$ cat src/rtl/fbcpu_memory.sv
// Program memory and boot controller for the FBCPU core: 64x10 read-first RAM,
// streaming loader that holds the core in reset, and a memory-mapped output register.
module fbcpu_memory #(
  parameter int ADDRESS_WIDTH = 6,
  parameter int DATA_WIDTH    = 10,
  parameter int OUT_ADDR      = 63
) (
  input  logic                     clk,
  input  logic                     rst,
  input  logic                     load_start,
  input  logic                     load_valid,
  input  logic [DATA_WIDTH-1:0]    load_data,
  input  logic                     load_last,
  output logic                     load_ready,
  input  logic                     run_start,
  output logic                     cpu_rst,
  output logic [1:0]               mem_state,
  input  logic [ADDRESS_WIDTH-1:0] MAR,
  input  logic                     RAMWr,
  input  logic [DATA_WIDTH-1:0]    MDRIn,
  output logic [DATA_WIDTH-1:0]    MDROut,
  output logic [DATA_WIDTH-1:0]    out_data,
  output logic                     out_valid
);
  localparam int DEPTH = 1 << ADDRESS_WIDTH;
  localparam logic [ADDRESS_WIDTH-1:0] OUT_A   = ADDRESS_WIDTH'(OUT_ADDR);
  localparam logic [ADDRESS_WIDTH-1:0] CNT_MAX = '1;

  typedef enum logic [1:0] {IDLE = 2'd0, LOAD = 2'd1, RUN = 2'd2} state_t;

  state_t                   state;
  logic [ADDRESS_WIDTH-1:0] cnt;
  logic [DATA_WIDTH-1:0]    mem [DEPTH];
  logic                     load_wr, core_wr;

  // A restart pulse in LOAD drops the coincident word.
  assign load_wr = !rst && state == LOAD && load_valid && !load_start;
  assign core_wr = !rst && state == RUN && RAMWr;

  assign cpu_rst    = state != RUN;
  assign load_ready = state == LOAD;
  assign mem_state  = state;

  // RAM is deliberately not reset so a loaded program survives rst.
  always_ff @(posedge clk) begin
    if (load_wr)      mem[cnt] <= load_data;
    else if (core_wr) mem[MAR] <= MDRIn;
  end

  // Read-first: the read samples the array before the same-edge write lands.
  always_ff @(posedge clk) begin
    if (rst) MDROut <= '0;
    else     MDROut <= mem[MAR];
  end

  always_ff @(posedge clk) begin
    if (rst) begin
      state     <= IDLE;
      cnt       <= '0;
      out_data  <= '0;
      out_valid <= 1'b0;
    end else begin
      out_valid <= 1'b0;
      case (state)
        IDLE: begin
          if (load_start) begin
            state <= LOAD;
            cnt   <= '0;
          end else if (run_start) begin
            state <= RUN;
          end
        end
        LOAD: begin
          if (load_start) begin
            cnt <= '0;
          end else if (load_valid) begin
            cnt <= cnt + 1'b1;
            if (load_last || cnt == CNT_MAX) state <= RUN;
          end
        end
        RUN: begin
          if (RAMWr && MAR == OUT_A) begin
            out_data  <= MDRIn;
            out_valid <= 1'b1;
          end
          if (load_start) begin
            state <= LOAD;
            cnt   <= '0;
          end
        end
        default: state <= IDLE;
      endcase
    end
  end
endmodule

$ cat config.mk
export PLATFORM = ihp-sg13g2
export DESIGN_NAME = fbcpu_memory
export DESIGN_NICKNAME = d
export VERILOG_FILES = /design/src/rtl/fbcpu_memory.sv
export SDC_FILE = /design/constraint.sdc
export NUM_CORES = 1
export LEC_CHECK = 0
export BUFFER_PORTS_ARGS = -buffer_cell sg13g2_buf_2
export CAP_MARGIN = 40
export CORE_UTILIZATION = 62
export CTS_CLUSTER_DIAMETER = 200
export CTS_CLUSTER_SIZE = 4
export DETAILED_ROUTE_END_ITERATION = 6
export PLACE_DENSITY = 0.85
export SLEW_MARGIN = 20
export SYNTH_ARGS = -nofsm -noshare
export SYNTH_HDL_FRONTEND = slang
export SYNTH_SLANG_ARGS = --single-unit
$ cat constraint.sdc
create_clock -name clk -period 2.5 [get_ports clk]
set_input_delay 0.25 -clock clk [delete_from_list [all_inputs] [get_ports clk]]
set_output_delay 0.25 -clock clk [all_outputs]
set_load 0.05 [all_outputs]
==> flow_summary_export.csv, run 1 <==
group,metric,value,unit
critical_path,crit_path_end_kind,"flip-flop",
route,avgRoutedWirePerCell,38.9,um
final_layout,drive_gt1_frac,0.115,
final_layout,area_growth,26.6,%
timing,max_clock_freq,431,MHz
min_path,hold-path-endpoint,"out_data[2]",
final_layout,instances_no_fill,3154,
run,max-cap-violations,0,
min_path,hold_class,"in2reg",
critical_path,crit_chain,"nand3b_1, buf_4, buf_1, nand3b_1, a221oi_1, nand3_1, buf_1, mux2_1",
timing,fin_crit,2320,ps
synthesis,synthCells,2146,
place,placedCellCount,2916,
synthesis,synth_cell_types,33,
global_route,grt_pass1_vias,22200,
power,power_leakage,1.92,uW
timing,worst_slack,182,ps
synthesis,yosys-top-cells-area,"dfrbpq_1, mux2_1, mux4_1",
timing,hold_ws,84.2,ps
timing,drv_slew,0,
floorplanning,core-area,92000,um^2
place,io_buffers,57,
timing,rsz0062_at_grt,"no",
synthesis,synth_warnings,1,
place,gp_congestion,0.533,
clock_tree,clockBufferDepth,4,
synthesis,ys_ff_latch,669,
min_path,hp-start,"MDRIn[2]",
timing,tightest_slew,653,ps
route,dr.first_iter.drc_count,1561,
critical_path,crit_type,"reg2reg",
critical_path,arrival,2600,ps
critical_path,max_stage_delay,530,ps
floorplanning,initial_core_util,0.626,
route,routed_wl,123000,um
outcome,outcome,"finished with violations",
final_layout,nNetsFinal,3178,
timing,hold_viol_final,0,
timing,worst_clock_skew,17.0,ps
critical_path,critPathTopFamily,"simple AND/OR/NAND/NOR gates",
floorplanning,dieArea,115000,um^2
critical_path,critPathBufInv,3,
route,antenna_left,0,
critical_path,worstPathMaxFanout,8,
place,pre_cts_ws,85.8,ps
synthesis,netlist_area,57600,um^2
critical_path,reg2reg_setup_slack,180,ps
timing,setup_viol,0,
clock_tree,cts.sinks,669,
floorplanning,ios,58,
timing,drv_fanout,1,
power,total_power,33400,uW
power,cellPowerDensity,459,nW/um^2
clock_tree,cts.htree.levels,5,
global_route,antenna_found_initial,1,
clock_tree,path_clk_slew,20,ps
route,avgViaCountPerCell,6.75,
synthesis,yosysTopAreaCell,"dfrbpq_1",
global_route,grt_max_degree,17,
timing,slew-limit-headroom,0.739,
critical_path,crit_slowest_cell,"a221oi_1",
synthesis,yosys.area.top_type_share,0.569,
route,drcViolationCount,0,
critical_path,r2r_end,"mem[15][0]",
critical_path,ff2ff_path_depth,8,
synthesis,synth-seq-area-share,0.569,
outcome,violations,"max-fanout violations",
critical_path,cp.required,2780,ps
timing,fin_crit_sh,0.927,
floorplanning,core.rowCount,80,
clock_tree,cts_buffers,217,
synthesis,avgSynthCellArea,26.8,um^2
critical_path,r2r_start,"mem_state[0]",
global_route,grt_usage,0.137,
clock_tree,cts_tree,"done",
floorplanning,taps,0,
clock_tree,clock_latency,410,ps
clock_tree,clock-root-buffer,"buf_16",
global_route,grt_pass1_wl,182000,um
floorplanning,die_h,340,um
timing,setup_tns,0,ps
min_path,holdPathStages,3,
global_route,overflow,0,
route,via_count,21300,
place,place_hpwl,82600,um
floorplanning,fp.dieW,340,um
critical_path,critPathLaunchType,"flip-flop",
power,ir_drop,5480,uV
route,dr.pass1.iters,5,
## cell usage in the layout (no fill, tap or decap), types with 18 or more instances in the layout
cell type	n
dfrbpq_1	669
buf_16	225
nor2_1	69
a22oi_1	38
nand3_1	58
nor3_1	29
buf_1	234
a21oi_1	18
mux2_1	657
tiehi	669
mux4_1	166
o21ai_1	45
nand2_1	31
buf_2	110
## cell type report
type / count / area, um^2
flip-flops and latches: 669 / 32800
multi-input cells: 1211 / 21900
fillers: 2775 / 19100
clock buffers: 225 / 10200
tie cells: 669 / 4860
repair buffers: 366 / 3090
inverters: 11 / 63.5
clock inverters: 2 / 12.7
diodes: 1 / 5.44
## logic make-up after synthesis
family                 after synthesis  share of synthesized area
AOI/OAI and AO/OA                  114                     0.0203
buffers and inverters              265                     0.0509
DFF                                669                      0.569
muxes                              824                      0.317
other                                1                   0.000126
and+or+nand+nor                    273                     0.0423
## report_power, final
group / switching, uW / internal [uW] / total (uW)
Combinational: 593 / 456 / 1050
Sequential: 37.8 / 14600 / 14700
Clock: 4650 / 13000 / 17700
## synth_stat cells (all sizes together)
cell type,count
a21o,1
a21oi,18
a221oi,12
a22oi,38
and2,10
and3,11
and4,3
buf,254
dfrbpq,669
inv,11
mux2,658
mux4,166
nand2,31
nand2b,14
nand3,58
nand3b,8
nand4,6
nor2,69
nor2b,14
nor3,30
nor4,11
o21ai,45
or2,3
or3,4
or4,1
tiehi,1
## per-layer routing
| layer | up-vias | wire length [um] | GRT usage |
|---|---|---|---|
| Metal1 | 9973 | - | - |
| Metal2 | 10300 | 65300 | 0.352 |
| Metal3 | 913 | 50100 | 0.203 |
| Metal4 | 55 | 6830 | 0.00970 |
| Metal5 | - | 504 | 0.000707 |
## per-stage QoR
| step | utilization | cell area [um^2] |
|---|---|---|
| 2_1_floorplan | - | 62400 |
| 3_3_place_gp | 0.679 | 62500 |
| 3_5_place_dp | 0.679 | 62500 |
| 4_1_cts | 0.792 | 72900 |
| 5_1_grt | 0.792 | 72900 |
| 6_report | 0.792 | 72900 |
## worst max path at each step
stage	startpoint	endpoint	slack [ps]	cells past startpoint
CTS	mem_state[0]	mem[56][3]	110	8
floorplan	mem_state[1]	mem[12][0]	810	11
detailed placement	MAR[1]	MDROut[1]	90	9
global placement	MAR[1]	MDROut[1]	50	9
global route	mem_state[0]	mem[33][4]	90	9
finish	mem_state[0]	mem[15][0]	180	8
## repair_timing
action | 4_1_cts | 5_1_grt
hold buffers | 9 | 0
gates resized for setup | 0 | 1
setup endpoints to repair | 0 | 73
hold endpoints to repair | 9 | 0
setup buffers | 0 | 1
## state kept, by name, indices dropped and copies added (netlist names)
register   flops
mem          640
cnt            6
out_data      10
out_valid      1
MDROut        10
mem_state      2
## tightest hold or removal path, stage by stage
cell and delay (ps):
buf_2 60, nand2_1 50, a21oi_1 70
No activity file was read; power rests on OpenSTA's default activity.
==> inputs of run 2 (changes only) <==
--- a/config.mk
+++ b/config.mk
@@ -7,10 +7,12 @@
 export LEC_CHECK = 0
 export BUFFER_PORTS_ARGS = -buffer_cell sg13g2_buf_2
 export CAP_MARGIN = 40
+export CORE_MARGIN = 20
 export CORE_UTILIZATION = 62
 export CTS_CLUSTER_DIAMETER = 200
 export CTS_CLUSTER_SIZE = 4
 export DETAILED_ROUTE_END_ITERATION = 6
+export MAX_ROUTING_LAYER = Metal4
 export PLACE_DENSITY = 0.85
 export SLEW_MARGIN = 20
 export SYNTH_ARGS = -nofsm -noshare
==> run 2 against run 1 <==
  * Non-clock buffer count is 41 higher
  * Setup slack got worse by 170 ps
  * Clock skew fell by 3.9 ps
  * Fmax decreased by 6.9%
  * Via count rose by 5.4%
  * Critical endpoint is now mem[29][1]
  * The flow still finishes with violations (max-fanout violations)
  * Count of clock-buffer cells in the layout did not move
  * Die area rose by 3.0%
  * Critical path depth shrank 1
  * Sequential power hardly changed
  * Sequential share of layout area decreased by 0.28 points
==> flow_summary_export.csv, run 2 (synthesis gave the netlist of run 1 again) <==
group,metric,value,unit
power,internal-power,28200,uW
timing,drv_slew,0,
timing,fin_crit_sh,0.996,
clock_tree,clockBufferDepth,4,
clock_tree,cts.sinks,669,
timing,drv_fanout,1,
power,swShare,0.162,
power,netSwitchingPower,5440,uW
power,p_seq_frac,0.437,
critical_path,cp.required,2780,ps
timing,hold_viol_final,0,
route,avgRoutedWirePerCell,42.4,um
floorplanning,die_h,345,um
power,pwr-share-comb,0.033,
critical_path,arrival,2770,ps
final_layout,final_cell_mix,"dfrbpq_1, tiehi, mux2_1, buf_1, buf_16",
final_layout,area_growth,27.4,%
route,routed_wl,136000,um
floorplanning,initial_core_util,0.634,
critical_path,worstPathMaxFanout,8,
clock_tree,cts_tree,"done",
power,total_power,33600,uW
timing,fin_crit,2490,ps
route,dr.pass1.iters,5,
global_route,antenna_found_initial,0,
global_route,grt_max_degree,17,
place,placedCellCount,2950,
critical_path,critPathLaunchType,"flip-flop",
power,clockPowerShare,0.530,
timing,setup_viol,0,
final_layout,regMostFlops,"mem",
final_layout,multiInputGateArea,21900,um^2
critical_path,crit_type,"reg2reg",
final_layout,largest_register_ff_count,640,
critical_path,worstSetupStartpoint,"mem_state[0]",
timing,max_clock_freq,402,MHz
floorplanning,core.rowCount,79,
clock_tree,clock-root-buffer,"buf_16",
min_path,hold_class,"in2reg",
critical_path,r2r_start,"mem_state[0]",
final_layout,regArea,32800,um^2
min_path,hp-start,"MDRIn[0]",
route,antenna_left,0,
floorplanning,fp.dieW,345,um
timing,worst_clock_skew,13.0,ps
place,io_buffers,57,
route,avgViaCountPerCell,7.02,
global_route,overflow,0,
clock_tree,cts.htree.levels,5,
final_layout,reg_top3,"mem x640, MDROut x10, out_data x10",
place,gp_congestion,0.698,
critical_path,crit_path_end_kind,"flip-flop",
floorplanning,dieArea,119000,um^2
final_layout,instances_no_fill,3194,
timing,slew-limit-headroom,0.753,
floorplanning,ios,58,
route,drcViolationCount,0,
outcome,outcome,"finished with violations",
timing,tightest_slew,621,ps
global_route,grt_pass1_wl,198000,um
clock_tree,path_clk_slew,20,ps
route,via_count,22400,
run,max-cap-violations,0,
global_route,grt_usage,0.202,
power,cellPowerDensity,458,nW/um^2
final_layout,antenna_cells,0,
place,place_hpwl,84800,um
critical_path,ff2ff_path_depth,7,
clock_tree,clock_latency,410,ps
final_layout,nFillCells,2530,
power,power_leakage,1.85,uW
outcome,violations,"max-fanout violations",
clock_tree,cts_buffers,217,
final_layout,nNetsFinal,3219,
floorplanning,taps,0,
route,dr.first_iter.drc_count,1712,
global_route,grt_pass1_vias,23100,
power,ir_drop,12800,uV
min_path,holdPathStages,3,
floorplanning,core-area,90900,um^2
final_layout,post-route-util,0.807,
final_layout,drive_gt1_frac,0.123,
## run 2: changes by cell type in the layout (fill, tap and decap cells not counted), sizes merged
cell / delta
antennanp: -1
buf: +42
dlygate4sd3: -1
## run 2: worst paths after layout
check | to | slack [ps]
worst min-delay path | out_data[0] | 80
worst min register to register | mem[11][0] | 310
worst max-delay path | mem[29][1] | 10
worst max register to register | mem[29][1] | 10
## run 2: routing by layer
metal	GRT usage	vias up	routed length, um
Metal5	-	-	0
Metal4	0.0190	0	11100
Metal3	0.211	1333	54200
Metal2	0.375	11000	70200
Metal1	-	10000	-
## run 2: repair_timing
item	4_1_cts	5_1_grt
setup buffers	0	9
setup endpoints to repair	0	55
hold endpoints to repair	8	0
hold buffers	8	0
gates resized for setup	0	6
## run 2: area by class of cell
| class | instances | area share |
|---|---|---|
| repair buffers | 407 | 0.0485 |
| flip-flops and latches | 669 | 0.447 |
| clock inverters | 2 | 0.000173 |
| clock buffers | 225 | 0.139 |
| inverters | 11 | 0.000866 |
| tie cells | 669 | 0.0662 |
| multi-input cells | 1211 | 0.298 |
## run 2: power groups by stage
stage,clock [uW],combinational (uW),sequential [uW]
detailed placement,0,1000,14800
floorplan,0,725,14800
finish,17800,1110,14700
CTS,17700,1040,14700
global placement,0,985,14800
global route,18200,1160,14700
## run 2: stage by stage
stage / worst slack (ps) / hold slack, ps / cell area (um^2) / setup TNS [ps]
floorplan: 811 / 299 / 62400 / 0
global placement: 244 / 298 / 62900 / 0
detailed placement: 199 / 299 / 62900 / 0
CTS: 68.4 / 15.2 / 73300 / 0
global route: -19.3 / 32.6 / 73300 / -31.9
finish: 10.5 / 79.9 / 73300 / 0
## run 2: critical path, stage by stage (launching register included)
cell      delay, ps
dfrbpq_1        290
nand3b_1        240
nand2b_1        310
a221oi_1        440
buf_1           290
nand3_1         370
buf_2           250
mux2_1          170
